## config.mk

```make
export PLATFORM = asap7
export DESIGN_NAME = vga_sprite_overlay
export DESIGN_NICKNAME = d
export VERILOG_FILES = /design/src/rtl/vga_pkg.sv /design/src/rtl/btn_sync.sv /design/src/rtl/vga_sprite_overlay.sv
export SDC_FILE = /design/constraint.sdc
export NUM_CORES = 1
export LEC_CHECK = 0
export BUFFER_PORTS_ARGS = -buffer_cell BUFx4_ASAP7_75t_R
export CORE_MARGIN = 2.5
export CORE_UTILIZATION = 48
export CORNER = TC
export CTS_CLUSTER_SIZE = 16
export DETAILED_ROUTE_END_ITERATION = 12
export GPL_ROUTABILITY_DRIVEN = 0
export GPL_TIMING_DRIVEN = 0
export PLACE_DENSITY = 0.67
export SETUP_SLACK_MARGIN = 10.0
export SLEW_MARGIN = 20
export SYNTH_ARGS = -nofsm -noshare
export SYNTH_HDL_FRONTEND = slang
export SYNTH_SLANG_ARGS = --single-unit
export TNS_END_PERCENT = 1
```

## constraint.sdc

```tcl
# times in ps, capacitances in fF
create_clock -name clk -period 650 [get_ports clk]
set_input_delay 97.5 -clock clk [delete_from_list [all_inputs] [get_ports clk]]
set_output_delay 97.5 -clock clk [all_outputs]
set_load 2 [all_outputs]
```

## src/rtl/vga_pkg.sv

```systemverilog
// Shared VGA constants and types for the sprite overlay path.
// Contents: frame geometry defaults, colour width, coordinate widths,
// colour type and sprite position payload.
package vga_pkg;

   localparam int unsigned WIDTH      = 640;
   localparam int unsigned HEIGHT     = 480;
   localparam int unsigned COLOR_BITS = 12;
   localparam int unsigned XW         = $clog2(WIDTH);
   localparam int unsigned YW         = $clog2(HEIGHT);

   typedef logic [COLOR_BITS-1:0] color_t;

   // Top-left corner of a sprite
   typedef struct packed {
      logic [XW-1:0] x;
      logic [YW-1:0] y;
   } pos_t;

endpackage

```

## src/rtl/btn_sync.sv

```systemverilog
// Two-flop synchroniser for one raw push button, with a registered
// rising-edge pulse derived from the synchronised level.
// Ports:
//   clk, reset   pixel clock, async active-low reset
//   i_btn        raw asynchronous button
//   o_level      synchronised level (2 clk after the input)
//   o_rise       one-clk pulse on a synchronised 0->1 transition
module btn_sync (
   input  logic clk,
   input  logic reset,
   input  logic i_btn,
   output logic o_level,
   output logic o_rise
);

   logic r_meta;
   logic r_sync;
   logic r_prev;
   logic r_rise;

   // Synchroniser chain and edge detector
   always_ff @(posedge clk or negedge reset) begin
      if (!reset) begin
         r_meta <= 1'b0;
         r_sync <= 1'b0;
         r_prev <= 1'b0;
         r_rise <= 1'b0;
      end else begin
         r_meta <= i_btn;
         r_sync <= r_meta;
         r_prev <= r_sync;
         r_rise <= r_sync & ~r_prev;
      end
   end

   assign o_level = r_sync;
   assign o_rise  = r_rise;

endmodule

```

## src/rtl/vga_sprite_overlay.sv

```systemverilog
// Multi-sprite overlay between the palette/timing path and the VGA pins.
// Draws NUM_SPRITES solid rectangles over bgColor; one sprite at a time is
// selected (BTNC) and moved once per frame (BTNU/D/L/R), with a 1-px outline.
// Ports:
//   clk, reset            pixel clock, async active-low reset
//   BTNU/BTND/BTNL/BTNR   raw direction buttons
//   BTNC                  raw select button
//   screenEnd             one-clk pulse between frames
//   active, hSyncIn, vSyncIn, x, y, bgColor   timing/pixel input
//   hSyncOut, vSyncOut, colorOut               1-clk delayed outputs
//   selIndex              selected sprite index
module vga_sprite_overlay #(
   parameter int unsigned WIDTH        = vga_pkg::WIDTH,
   parameter int unsigned HEIGHT       = vga_pkg::HEIGHT,
   parameter int unsigned NUM_SPRITES  = 4,
   parameter int unsigned SPRITE_W     = 75,
   parameter int unsigned SPRITE_H     = 75,
   parameter int unsigned STEP         = 1,
   parameter int unsigned INIT_X       = 40,
   parameter int unsigned INIT_Y       = 200,
   parameter int unsigned INIT_SPACING = 150,
   parameter int unsigned COLOR_BITS   = vga_pkg::COLOR_BITS,
   parameter logic [NUM_SPRITES*COLOR_BITS-1:0] SPRITE_COLORS =
      {12'h00F, 12'h0F0, 12'hF00, 12'h000},
   parameter logic [COLOR_BITS-1:0] HILITE_COLOR = 12'hFFF
) (
   input  logic                  clk,
   input  logic                  reset,
   input  logic                  BTNU,
   input  logic                  BTND,
   input  logic                  BTNL,
   input  logic                  BTNR,
   input  logic                  BTNC,
   input  logic                  screenEnd,
   input  logic                  active,
   input  logic                  hSyncIn,
   input  logic                  vSyncIn,
   input  logic [9:0]            x,
   input  logic [8:0]            y,
   input  logic [COLOR_BITS-1:0] bgColor,
   output logic                  hSyncOut,
   output logic                  vSyncOut,
   output logic [COLOR_BITS-1:0] colorOut,
   output logic [2:0]            selIndex
);

   import vga_pkg::*;

   localparam int unsigned XMAX = WIDTH - SPRITE_W;
   localparam int unsigned YMAX = HEIGHT - SPRITE_H;
   localparam logic signed [XW:0] XMAX_S = (XW+1)'(XMAX);
   localparam logic signed [YW:0] YMAX_S = (YW+1)'(YMAX);
   localparam logic signed [XW:0] STEP_X = (XW+1)'(STEP);
   localparam logic signed [YW:0] STEP_Y = (YW+1)'(STEP);

   // Reset column of sprite i, kept fully on screen
   function automatic logic [XW-1:0] init_x(input int unsigned i);
      int unsigned v;
      v = INIT_X + i * INIT_SPACING;
      if (v > XMAX) v = XMAX;
      return XW'(v);
   endfunction

   // Button synchronisers: index 0..4 = U, D, L, R, C
   logic [4:0] w_btn_raw;
   logic [4:0] w_lvl;
   logic [4:0] w_rise;
   logic       w_unused;

   assign w_btn_raw = {BTNC, BTNR, BTNL, BTND, BTNU};

   for (genvar g = 0; g < 5; g++) begin : g_btn
      btn_sync u_sync (
         .clk     (clk),
         .reset   (reset),
         .i_btn   (w_btn_raw[g]),
         .o_level (w_lvl[g]),
         .o_rise  (w_rise[g])
      );
   end

   assign w_unused = ^{w_lvl[4], w_rise[3:0]};

   pos_t       r_pos [NUM_SPRITES];
   logic [2:0] r_sel;

   pos_t              w_cur;
   pos_t              w_nxt;
   logic signed [XW:0] w_dx;
   logic signed [YW:0] w_dy;
   logic signed [XW:0] w_xs;
   logic signed [YW:0] w_ys;

   // Position of the currently selected sprite
   always_comb begin
      w_cur = '0;
      for (int i = 0; i < NUM_SPRITES; i++) begin
         if (r_sel == 3'(i)) w_cur = r_pos[i];
      end
   end

   // Next position: opposing buttons cancel, result saturates at the screen edges
   always_comb begin
      w_dx = '0;
      w_dy = '0;
      if (w_lvl[3] && !w_lvl[2]) w_dx = STEP_X;
      else if (w_lvl[2] && !w_lvl[3]) w_dx = -STEP_X;
      if (w_lvl[1] && !w_lvl[0]) w_dy = STEP_Y;
      else if (w_lvl[0] && !w_lvl[1]) w_dy = -STEP_Y;

      w_xs = $signed({1'b0, w_cur.x}) + w_dx;
      w_ys = $signed({1'b0, w_cur.y}) + w_dy;

      if (w_xs < 0)           w_nxt.x = '0;
      else if (w_xs > XMAX_S) w_nxt.x = XMAX_S[XW-1:0];
      else                    w_nxt.x = w_xs[XW-1:0];

      if (w_ys < 0)           w_nxt.y = '0;
      else if (w_ys > YMAX_S) w_nxt.y = YMAX_S[YW-1:0];
      else                    w_nxt.y = w_ys[YW-1:0];
   end

   // Movement uses the pre-edge selection; a same-cycle select edge applies afterwards
   always_ff @(posedge clk or negedge reset) begin
      if (!reset) begin
         for (int i = 0; i < NUM_SPRITES; i++) begin
            r_pos[i].x <= init_x(i);
            r_pos[i].y <= YW'(INIT_Y);
         end
         r_sel <= '0;
      end else begin
         if (screenEnd) begin
            for (int i = 0; i < NUM_SPRITES; i++) begin
               if (r_sel == 3'(i)) r_pos[i] <= w_nxt;
            end
         end
         if (w_rise[4]) begin
            r_sel <= (r_sel == 3'(NUM_SPRITES - 1)) ? 3'd0 : r_sel + 3'd1;
         end
      end
   end

   // Per-sprite hit and border tests (inclusive left/top, exclusive right/bottom)
   logic [NUM_SPRITES-1:0] w_hit;
   logic [NUM_SPRITES-1:0] w_edge;

   for (genvar g = 0; g < NUM_SPRITES; g++) begin : g_hit
      logic [XW:0] w_x0;
      logic [YW:0] w_y0;
      logic [XW:0] w_px;
      logic [YW:0] w_py;
      assign w_x0 = {1'b0, r_pos[g].x};
      assign w_y0 = {1'b0, r_pos[g].y};
      assign w_px = {1'b0, x};
      assign w_py = {1'b0, y};
      assign w_hit[g]  = (w_px >= w_x0) && (w_px < w_x0 + (XW+1)'(SPRITE_W)) &&
                         (w_py >= w_y0) && (w_py < w_y0 + (YW+1)'(SPRITE_H));
      assign w_edge[g] = (w_px == w_x0) || (w_px == w_x0 + (XW+1)'(SPRITE_W - 1)) ||
                         (w_py == w_y0) || (w_py == w_y0 + (YW+1)'(SPRITE_H - 1));
   end

   logic                  w_hit_any;
   logic                  w_outline;
   logic [COLOR_BITS-1:0] w_col;

   // Lowest-index hit wins; the selected sprite's outline beats every sprite
   always_comb begin
      w_hit_any = 1'b0;
      w_outline = 1'b0;
      w_col     = '0;
      for (int i = 0; i < NUM_SPRITES; i++) begin
         if (w_hit[i] && !w_hit_any) begin
            w_hit_any = 1'b1;
            w_col     = SPRITE_COLORS[i*COLOR_BITS +: COLOR_BITS];
         end
         if ((r_sel == 3'(i)) && w_hit[i] && w_edge[i]) w_outline = 1'b1;
      end
   end

   logic [COLOR_BITS-1:0] r_color;
   logic                  r_hs;
   logic                  r_vs;

   // Single output stage keeping colour aligned with the syncs
   always_ff @(posedge clk or negedge reset) begin
      if (!reset) begin
         r_color <= '0;
         r_hs    <= 1'b1;
         r_vs    <= 1'b1;
      end else begin
         r_hs <= hSyncIn;
         r_vs <= vSyncIn;
         if (!active)        r_color <= '0;
         else if (w_outline) r_color <= HILITE_COLOR;
         else if (w_hit_any) r_color <= w_col;
         else                r_color <= bgColor;
      end
   end

   assign colorOut = r_color;
   assign hSyncOut = r_hs;
   assign vSyncOut = r_vs;
   assign selIndex = r_sel;

endmodule

```

# After elaboration in Yosys (flattened, before gate mapping)
# Cells that the tools add are included.
# classes
add_sub_neg	19
n_lt_le_gt_ge	20
n_eq_ne	19
n_mux	27
n_bitwise	2
n_reduce_logical	51
# ops
op	n
$add 10x7->11 const B	8
$add 9x7->10 const B	8
$mux 19	4
$mux 12	6
$eq 10x11->1	4
$lt 10x11->1	4
$eq 10x10->1	4
$eq 9x10->1	4
$ge 10x10->1	4
$lt 9x10->1	4
$mux 10	4
$eq 9x9->1	4
$ge 9x9->1	4
$logic_and 1x1->1	27
$mux 11	2
$mux 9	2
$logic_or 1x1->1	12
$add 11x11->11	1
$gt 11x11->1 const B	1
$lt 11x1->1 const B	1
$add 10x10->10	1
$gt 10x10->1 const B	1
$lt 10x1->1 const B	1
$mux 1	8
other kinds (9)	19
# totals
register_bits	105
inputBits	42
output_inout_bits	17
word_cells	162

# Longest topological paths before layout
# Gate-level depths: netlist (run 1).
# depth
depth_word	18
mapped_depth	16
mapped_depth_nobuf	14

# Modules after synthesis
# From an unflattened synthesis (run 1), not the netlist that was laid out.
# hier_totals
hier_cells	1705
hier_area_um2	213.072
# modules_own_cells
mod	instances	cells_each	area_each_um2	seq_area_each_um2
vga_sprite_overlay	1	1660	203.668	35.254
btn_sync	5	9	1.881	1.516

# Least setup slack after synthesis (run 1)
# OpenSTA, ideal clock, no wires.
# synth_timing
path_type	reg2reg
startpoint	register r_sel[0] (netlist: selIndex[0])
endpoint	register r_pos, in the netlist g_hit[0].w_y0[0]
setup_ps	18.8
t_arrival_ps	573.3
required_time_ps	631.2
setup_slack_ps	57.9
stages_incl_launch_ff	17
n_path_buf	3
synth_period_minus_slack_ps	592.1
path_cell_list	DFFASRHQNx1 INVx1 BUFx3 AND3x1 BUFx2 AO221x1 INVx1 FAx1 INVx1 FAx1 XNOR2x2 XNOR2x2 AO21x1 AO211x2 AND4x1 BUFx2 OA21x2
# synth_via
elab_chain_len	9
word_cells_on_any_way	14
classes_between	add/sub: 1; order compare: 2; eq/ne: 3; mux: 6; reduce/logical: 2
# synth_lines
element	line_no	rtl
from (decl)	vga_sprite_overlay.sv:85	logic [2:0] r_sel;
from (signal assigned)	vga_sprite_overlay.sv:138	r_sel <= (r_sel == 3'(NUM_SPRITES - 1)) ? 3'd0 : r_sel + 3'd1;
$logic_not 3->1	vga_sprite_overlay.sv:98, vga_sprite_overlay.sv:134	
$mux 19 (4 in a row)	vga_sprite_overlay.sv:98	if (r_sel == 3'(i)) w_cur = r_pos[i];
$add 10x10->10	vga_sprite_overlay.sv:112	w_ys = $signed({1'b0, w_cur.y}) + w_dy;
$gt 10x10->1	vga_sprite_overlay.sv:119	else if (w_ys > YMAX_S) w_nxt.y = YMAX_S[YW-1:0];
$mux 9	vga_sprite_overlay.sv:119	
$mux 9	vga_sprite_overlay.sv:118	if (w_ys < 0) w_nxt.y = '0;
to (signal, indexed assignment)	vga_sprite_overlay.sv:134	if (r_sel == 3'(i)) r_pos[i] <= w_nxt;
to (decl)	vga_sprite_overlay.sv:84	pos_t r_pos [NUM_SPRITES];
# Several ways; a longest one is shown, not always the timed one.
# A chain may end at the register's enable or synchronous reset.

# Final worst setup path (run 1)
# layout_timing
startpoint	register r_sel[0] (netlist: selIndex[0])
endpoint	register r_pos, in the netlist g_hit[0].w_y0[4]
# The elaborated chain is that of the path after synthesis.

==> results.md, run 1 <==
* Max_slew headroom at between 50% and 60%
* Max VDD drop at around 2.9 mV
* Sequential element share of the synthesized area at between 20% and 30%
* Slowest-stage cell, CP: DFFASRHQNx1
* # DRC at 0
* Starting DRT DRC Count at 455
* CTS Sinks at roughly 110
* Final period demand of the worst path at around 630 ps
* I/O Pins at roughly 60
* Clk root buf: BUFx4
* CTS tree: done
* Cell Chain, Critical Path: BUFx4f > AND3x1 > BUFx2 > AO32x1 > AO221x1 > INVx1 > FAx1 > BUFx3 > AO222x2 > AND2x2 > OA211x2 > OA33x2 > XNOR2x2 > AND4x1 > BUFx3 > OA21x2
* Mapped cell area at between 150 and 200 um2
* Final period util at between 90% and 100%
* Htree depth at 3
* Slew @ Worst Pin at between 100 and 150 ps
* Area added between synthesis and finish at 8.43%
* CP Data Arrival Time at 687 ps
* Die footprint at ~640 um2
* Initial core utilization at 48.9%
* Synth area leader: DFFASRHQNx1
* FP Rows at 74
* Total CTS buffers at 9
* Syn Inst Count at between 1.5k and 2k
* Clock buffer depth at 2
* RSZ-0062 raised after global routing: no
* HPWL reported at the end of detailed placement at 4.54 mm
* Routed Antenna Nets at 0
* Worst Setup Path Type: flop to flop
* Status: finished, final reports clean
* HP Class: input pin to flop
* Post-Syn Area per Cell at ~0.12 um2
* First-pass DRT Iterations at 4
* Crit path capture type: flop
* Crit-path max cell delay at about 77 ps
* First-pass GRT wire length at about 8.2 mm
* Die Y at between 20 and 30 um
* Vias in the first global route at 14.2k
* Top cell type's share of synthesized area at around 20%
* Final setup vio count at 0
* Critical Path RT at 709 ps
* Share of cells above drive strength 1 at 42.8%
* CP bufs+invs at 5
* CTS Hold Bufs at 0
* Via Count at approximately 16k
* DP Cell Count at 1911
* Overall routing resource usage at between 10 and 15%
* Cell Pwr Density at 11700 nW/um2
* Distinct cells, synth at 49
* Non-Filler Instances at slightly below 2k
* Nets at between 1.5k and 2k
* Filler cells at 2252
* Crit path depth at 16
* Worst-skew pair later-pin latency at ~76 ps
* Leading cell type in the layout, fill and taps excluded: AO21x1
* Most frequent CP cell: BUFx3
* #FFs+latches synth at around 110
* CP Launch Type: flop
* Delay-heaviest family, CP: compound AO/OA/AOI/OAI gates
* Final Hold Violating Endpoints at 0
* Max Slew Vio Count at 0
* Primary FF master, synth: DFFASRHQNx1
* Max-cap violation count at 0
* Inserted Diodes at 0
* Post-synth ARST share at 100%
* R2R cell count at 16
* Die width at ~25 um
* CP Max Fanout at 10
* FMAX at between 1.5 and 2 GHz
* Clock-pin slew on the worst setup and hold paths at 34 ps
* Worst hold path depth at 1
* Synth top area cells: DFFASRHQNx1 (20%), AO21x1 (7.9%), XOR2x2 (6.8%), XNOR2x2 (6.1%), OA21x2 (4.7%)
* Clock Skews at 5.57 ps
* Largest net degree at the start of global routing at 41
* Setup TNS at 0 ps
* Ys Warns at 1
* Core area at roughly 400 um2
* Number of port buffers at 46
* Most frequent cells in the layout: AO21x1 (179), INVx1 (123), BUFx2 (117)
* Leak Pwr at approximately 160 nW
* Final WL at roughly 5.7 mm
* Drt wl/cell at around 3 um
* Vias per cell at 8.55
* Total grt overflow at 0
-- worst paths after layout --
kind                                             start  slack, ps                 endpoint
max in group asynchronous                        reset        464         g_hit[1].w_y0[3]
worst max register to register             selIndex[0]         22         g_hit[0].w_y0[4]
worst min register to register  g_btn[1].u_sync.r_meta         45  g_btn[1].u_sync.o_level
min in group asynchronous                        reset         31              colorOut[7]
worst max-delay path                       selIndex[0]         22         g_hit[0].w_y0[4]
worst min-delay path                              BTNL         25   g_btn[2].u_sync.r_meta
-- report_power, final --
group / switching, W / internal (W)
clock network: 0.0000776 / 0.0000313
logic: 0.00106 / 0.000996
registers: 0.0000543 / 0.000277
-- cell type report --
class                      instances  area (um2)  area share (%)
inverter                         125        5.53            2.58
timing repair buffer              52        5.92            2.77
clock inverter                     6       0.831           0.389
tie                              105        4.59            2.15
sequential                       105        39.8            18.6
tap                              148        4.32            2.02
buffer                           153        12.1            5.64
multi-input combinational       1227         140            65.4
clock buffer                       9       0.919           0.430
-- synthesized netlist by cell type, drive strengths merged, types with 14 or more instances --
master	number
AND2	93
OR2	60
BUF	153
AND5	14
AND3	57
OA21	91
XNOR2	75
DFFASRHQN	105
NAND2	82
OA31	16
MAJ	39
OAI21	22
AND4	55
INV	125
XOR2	84
AO221	19
AO21	181
OA211	39
OR3	33
AOI21	19
AO22	17
NOR2	66
AO32	57
OR4	14
-- cell families (layout without fill, tap and decap cells) --
logic type / Yosys count / in the layout / share of synthesized area, %
adder cells (fa/ha/maj): 42 / 42 / 2.91
AND/OR/NAND/NOR: 489 / 489 / 23.0
other: 1 / 105 / 0.0222
flip-flops: 105 / 105 / 20.2
buffers and inverters: 278 / 345 / 8.88
AO/OA/AOI/OAI: 537 / 537 / 32.1
XOR/XNOR: 159 / 159 / 12.9
-- registers in the layout, summed over array words and instances, names as in the netlist --
register	flops
g_btn.u_sync.o_level	5
selIndex	3
g_btn.u_sync.o_rise	1
hSyncOut	1
g_btn.u_sync.r_meta	5
g_hit.w_y0	36
colorOut	12
g_btn.u_sync.r_prev	1
vSyncOut	1
g_hit.w_x0	40
-- routing by layer --
metal / part of all wire (%) / track usage [%] / wire, um
M7: 0 / 0 / 0
M6: 0.035 / 0 / 2
M4: 12 / 2.77 / 684
M2: 38 / 24.6 / 2140
M3: 48 / 20.4 / 2700
M5: 2.6 / 2.00 / 148
-- per-stage QoR --
| step | hold slack [ps] | setup WS [ps] | instance area, um2 | power, W | util, % |
|---|---|---|---|---|---|
| 2_1_floorplan | 46.6 | 57.9 | 202 | 0.00208 | - |
| 3_3_place_gp | 46.9 | -16.9 | 211 | 0.00234 | 52.2 |
| 3_5_place_dp | 47.1 | -20.9 | 212 | 0.00236 | 52.4 |
| 4_1_cts | 20.1 | 13.9 | 214 | 0.00247 | 53.0 |
| 5_1_grt | 17.1 | 10.0 | 214 | 0.00258 | 53.0 |
| 6_report | 24.5 | 22.0 | 214 | 0.00250 | 53.0 |
-- what timing repair did --
| item | CTS | global route |
|---|---|---|
| pin swaps | 2 | 1 |
| setup buffers | 3 | 1 |
| gates resized for setup | 3 | 2 |
| endpoints found under the setup margin | 14 | 10 |
(Power assumes the default switching activity.)
==> run 2: changes to the inputs <==
Settings changed: CELL_PAD_IN_SITES_DETAIL_PLACEMENT set to 1, CELL_PAD_IN_SITES_GLOBAL_PLACEMENT set to 1, CORE_ASPECT_RATIO set to 1.75, PLACE_DENSITY 0.67 to unset, PLACE_DENSITY_LB_ADDON set to 0.1.
==> results.md, run 2 (synthesis gave the netlist of run 1 again) <==
* First-pass GRT wire length at 9.25 mm
* Initial core utilization at 48.8%
* Most frequent cells in the layout: AO21x1 (179), INVx1 (123), BUFx2 (118)
* FP Rows at between 90 and 100
* Vias in the first global route at approximately 15k
* Setup slack at placement at -19.3 ps
* Filler cells at between 2k and 3k
* FMAX at roughly 1.6 GHz
* Die Y at 31.8 um
* Worst R2R Start: selIndex[0]
* Max VDD drop at around 3.6 mV
* Leak Pwr at 158 nW
* Final core utilization at between 50% and 60%
* CTS Sinks at ~110
* Leading cell type in the layout, fill and taps excluded: AO21x1
* Worst Setup Path Type: flop to flop
* Number of port buffers at 46
* Max Slew Vio Count at 0
* Worst-skew pair later-pin latency at ~63 ps
* Routed Antenna Nets at 0
* Critical Path RT at 694 ps
* First-pass DRT Iterations at 4
* Cell Pwr Density at approximately 12000 nW/um2
* CP Data Arrival Time at roughly 660 ps
* Clock Skews at 6.76 ps
* Total grt overflow at 0
* Max reg flops at 40
* Final hold slack at between 30 and 40 ps
* Die footprint at about 650 um2
* Vias per cell at between 8 and 9
* CP Launch Type: flop
* Max-cap violation count at 0
* Die width at roughly 20 um
* Max_slew headroom at ~60%
* Final WL at roughly 6.5 mm
* Inserted Diodes at 0
* Via Count at 16.4k
* Total CTS buffers at 9
* Final worst slack at a little under 30 ps
* Overall routing resource usage at about an eighth
* HPWL reported at the end of detailed placement at 5.30 mm
* RSZ-0062 raised after global routing: no
* HP Class: input pin to asynchronous set/reset pin
* Share of cells above drive strength 1 at 42.8%
* Htree depth at 3
* Final Hold Violating Endpoints at 0
* Slew @ Worst Pin at 125 ps
* Setup TNS at 0 ps
* CTS tree: done
* Clock buffer depth at 2
* Starting DRT DRC Count at a little under 400
* Core area at between 400 and 500 um2
* Crit path capture type: flop
* Final period demand of the worst path at 620 ps
* Clock-pin slew on the worst setup and hold paths at approximately 24 ps
* Final setup vio count at 0
* Area added between synthesis and finish at 9.73%
* Status: finished, final reports clean
* Largest net degree at the start of global routing at 38
* R2r endpoint: g_hit[1].w_y0[0]
* R2R cell count at 16
* Clk root buf: BUFx8
* # DRC at 0
* Area occupied by multi-input gates at between 100 and 150 um2
* Register area at 39.8 um2
* I/O Pins at roughly 60
* Reg-to-reg slack, setup at 30 ps
* Drt wl/cell at around 3.3 um
* Nets at between 1.5k and 2k
* CP Max Fanout at 10
* Final period util at between 90% and 100%
==> run 2: cell types whose count changed in the layout (fill, tap and decap cells not counted), sizes merged <==
cell     change
INV          -2
BUF          +1
CKINVDC      +1
==> run 2: repair_timing <==
item | in CTS | in global routing
setup buffers | 1 | 2
hold buffers | 0 | 0
resized for setup | 3 | 0
setup endpoints to repair | 18 | 10
pin swaps | 1 | 1
==> run 2: worst max path at each step <==
stage                startpoint  slack, ps          endpoint  cells after the start
global route        selIndex[0]         10  g_hit[1].w_y0[0]                     16
global placement    selIndex[0]        -14  g_hit[1].w_y0[2]                     16
CTS                 selIndex[0]         16  g_hit[1].w_y0[0]                     16
floorplan           selIndex[0]         58  g_hit[0].w_y0[0]                     16
finish              selIndex[0]         30  g_hit[1].w_y0[0]                     16
detailed placement  selIndex[0]        -19  g_hit[1].w_y0[2]                     16
==> run 2: per-layer routing <==
metal,vias to the layer above,routed length [um],GRT usage (%)
M6,0,0,0
M7,-,0,0
M3,879,3800,29.6
M2,9415,1950,20.4
M4,146,383,1.59
M1,5969,-,-
M5,2,323,4.04
==> run 2: where the power goes <==
group,leakage [nW],switching [W],internal [W]
Sequential,17.7,0.0000558,0.000278
Clock,3.11,0.0000764,0.0000579
Combinational,138,0.00110,0.000995
==> run 2: layout make-up <==
| cell class | instances | area share (%) |
|---|---|---|
| Timing Repair Buffer | 52 | 2.84 |
| Clock buffer | 10 | 0.809 |
| Sequential cell | 105 | 18.4 |
| Clock inverter | 5 | 0.451 |
| Tie cell | 105 | 2.12 |
| Tap cell | 196 | 2.64 |
| Multi-Input combinational cell | 1227 | 64.6 |
| Inverter | 125 | 2.55 |
| Buffer | 153 | 5.55 |
==> run 2: per-stage QoR <==
stage | area [um2] | total power (W) | instances
finish | 216 | 0.00257 | 1978
global route | 216 | 0.00264 | 1978
detailed placement | 213 | 0.00240 | 1960
global placement | 212 | 0.00238 | 1957
CTS | 216 | 0.00254 | 1976
floorplan | 202 | 0.00208 | 1715
==> run 2: critical path, stage by stage, from the launching register on <==
cell and delay [ps]:
DFFASRHQNx1 72, INVx2 31, BUFx3 38, AND3x1 31, BUFx2 40, AO221x1 37, INVx1 13, FAx1 33
INVx1 25, FAx1 36, XNOR2x2 45, XNOR2x2 35, AO21x1 25, AO211x2 29, AND4x1 39, BUFx2 37
OA21x2 29
==> run 3: changes to the inputs <==
Settings changed: BUFFER_PORTS_ARGS -buffer_cell BUFx4_ASAP7_75t_R to -buffer_cell BUFx3_ASAP7_75t_R.
==> results.md, run 3 (synthesis gave the netlist of run 1 again) <==
* Status: finished, final reports clean
* First-pass DRT Iterations at 4
* Largest net degree at the start of global routing at 37
* Most frequent cells in the layout: AO21x1 (179), INVx1 (123), BUFx2 (117)
* Clock buffer depth at 2
* Crit-path max cell delay at around 80 ps
* Initial core utilization at 48.8%
* Htree depth at 3
* Slowest-stage cell, CP: DFFASRHQNx1
* FMAX at 1.60 GHz
* First-pass GRT wire length at 9.21 mm
* Critical Path RT at about 690 ps
* Final hold slack at between 30 and 40 ps
* Max VDD drop at 3.72 mV
* Cell Pwr Density at 12000 nW/um2
* Reg-to-reg slack, setup at 25 ps
* HP Class: input pin to asynchronous set/reset pin
* DP Cell Count at slightly below 2k
* Drt wl/cell at roughly 3.3 um
* HPWL reported at the end of detailed placement at ~5.3 mm
* Vias per cell at approximately 8.3
* Crit path capture type: flop
* CTS tree: done
* Inserted Diodes at 0
* Clock-pin slew on the worst setup and hold paths at between 20 and 25 ps
* Number of port buffers at between 40 and 50
* RSZ-0062 raised after global routing: no
* Final period demand of the worst path at about 630 ps
* Setup TNS at 0 ps
* Clk root buf: BUFx8
* Non-Filler Instances at 1980
* CP bufs+invs at 5
* Final setup vio count at 0
* Final Hold Violating Endpoints at 0
* Routed Antenna Nets at 0
* CTS Hold Bufs at 0
* Share of cells above drive strength 1 at roughly 43%
* Worst R2R Start: selIndex[1]
* Max Slew Vio Count at 0
* Clock Skews at ~5.9 ps
* Register area at approximately 40 um2
* Cell Chain, Critical Path: BUFx3 > BUFx3 > AND3x2 > AO221x1 > INVx1 > FAx1 > INVx1 > FAx1 > XNOR2x2 > XNOR2x2 > AO21x1 > AO211x2 > AND4x1 > BUFx2 > OA21x2
* Filler cells at between 3k and 4k
* Cell area after placement at 213 um2
* Area added between synthesis and finish at 9.65%
* Delay-heaviest family, CP: buffers and inverters
* Post-route cell area at 216 um2
* Max reg flops at 40
* CP Launch Type: flop
* Leading cell type in the layout, fill and taps excluded: AO21x1
* Vias in the first global route at 15.2k
* Area occupied by multi-input gates at 140 um2
* Via Count at between 15k and 20k
* Leak Pwr at about 160 nW
* Die width at 20.3 um
* Worst-skew pair later-pin latency at 63 ps
* Total grt overflow at 0
* Nets at around 1.8k
* Starting DRT DRC Count at between 300 and 400
* I/O Pins at 59
* Total CTS buffers at 9
* Core area at between 400 and 500 um2
* CTS Sinks at roughly 110
* Final WL at roughly 6.5 mm
* # DRC at 0
* Final core utilization at 53.5%
* Final period util at a little over nine tenths
* R2R cell count at 15
* CP Data Arrival Time at ~670 ps
* Slew @ Worst Pin at about 130 ps
* R2r endpoint: g_hit[0].w_y0[0]
* Worst Setup Path Type: flop to flop
* CP Max Fanout at 10
* Max-cap violation count at 0
* Overall routing resource usage at between 10% and 20%
* FP Rows at 98
* Die Y at roughly 32 um
* Max_slew headroom at between 50% and 60%
* Die footprint at approximately 650 um2
==> run 3: cell type report <==
| type | instances | area share (%) |
|---|---|---|
| inverter | 125 | 2.56 |
| clock buffer | 11 | 0.917 |
| timing repair buffer | 53 | 2.58 |
| clock inverter | 5 | 0.492 |
| tap | 196 | 2.64 |
| buffer | 153 | 5.59 |
| multi-input combinational | 1227 | 64.7 |
| tie | 105 | 2.12 |
| sequential | 105 | 18.4 |
==> run 3: worst max-delay path by stage <==
stage / from / to / slack (ps) / cells past startpoint
2_1_floorplan: selIndex[0] / g_hit[0].w_y0[0] / 58 / 16
3_3_place_gp: selIndex[0] / g_hit[1].w_y0[0] / -14 / 16
3_5_place_dp: selIndex[0] / g_hit[1].w_y0[2] / -17 / 16
4_1_cts: selIndex[0] / g_hit[0].w_y0[0] / 12 / 16
5_1_grt: selIndex[1] / g_hit[0].w_y0[0] / 16 / 15
6_report: selIndex[1] / g_hit[0].w_y0[0] / 25 / 15
==> run 3: where the power goes <==
part	internal [W]	switching [W]
registers	0.000277	0.0000573
logic	0.000995	0.00110
clock network	0.0000677	0.0000849
==> run 3: repair_timing <==
| action | CTS | global route |
|---|---|---|
| setup buffers | 1 | 3 |
| pin swaps | 1 | 1 |
| endpoints found under the setup margin | 18 | 10 |
| gates resized for setup | 3 | 4 |
==> run 3: routing by layer <==
metal	GRT usage, %	up-vias	wire [um]
M7	0	-	0
M6	0	0	5
M5	4.35	3	345
M4	1.60	126	421
M3	29.4	900	3810
M2	20.3	9506	1920
M1	-	5972	-
==> run 3: worst reg2reg max path: stages, from the launching register on <==
cell	delay, ps
DFFASRHQNx1	80
BUFx3	42
BUFx3	38
AND3x2	54
AO221x1	38
INVx1	13
FAx1	37
INVx1	27
FAx1	37
XNOR2x2	45
XNOR2x2	36
AO21x1	25
AO211x2	29
AND4x1	39
BUFx2	37
OA21x2	29
==> run 3: through the flow <==
| stage | total power [W] | setup slack [ps] |
|---|---|---|
| 2_1_floorplan | 0.00208 | 57.9 |
| 3_3_place_gp | 0.00238 | -14.1 |
| 3_5_place_dp | 0.00240 | -16.8 |
| 4_1_cts | 0.00256 | 12.2 |
| 5_1_grt | 0.00265 | 15.9 |
| 6_report | 0.00258 | 25.0 |
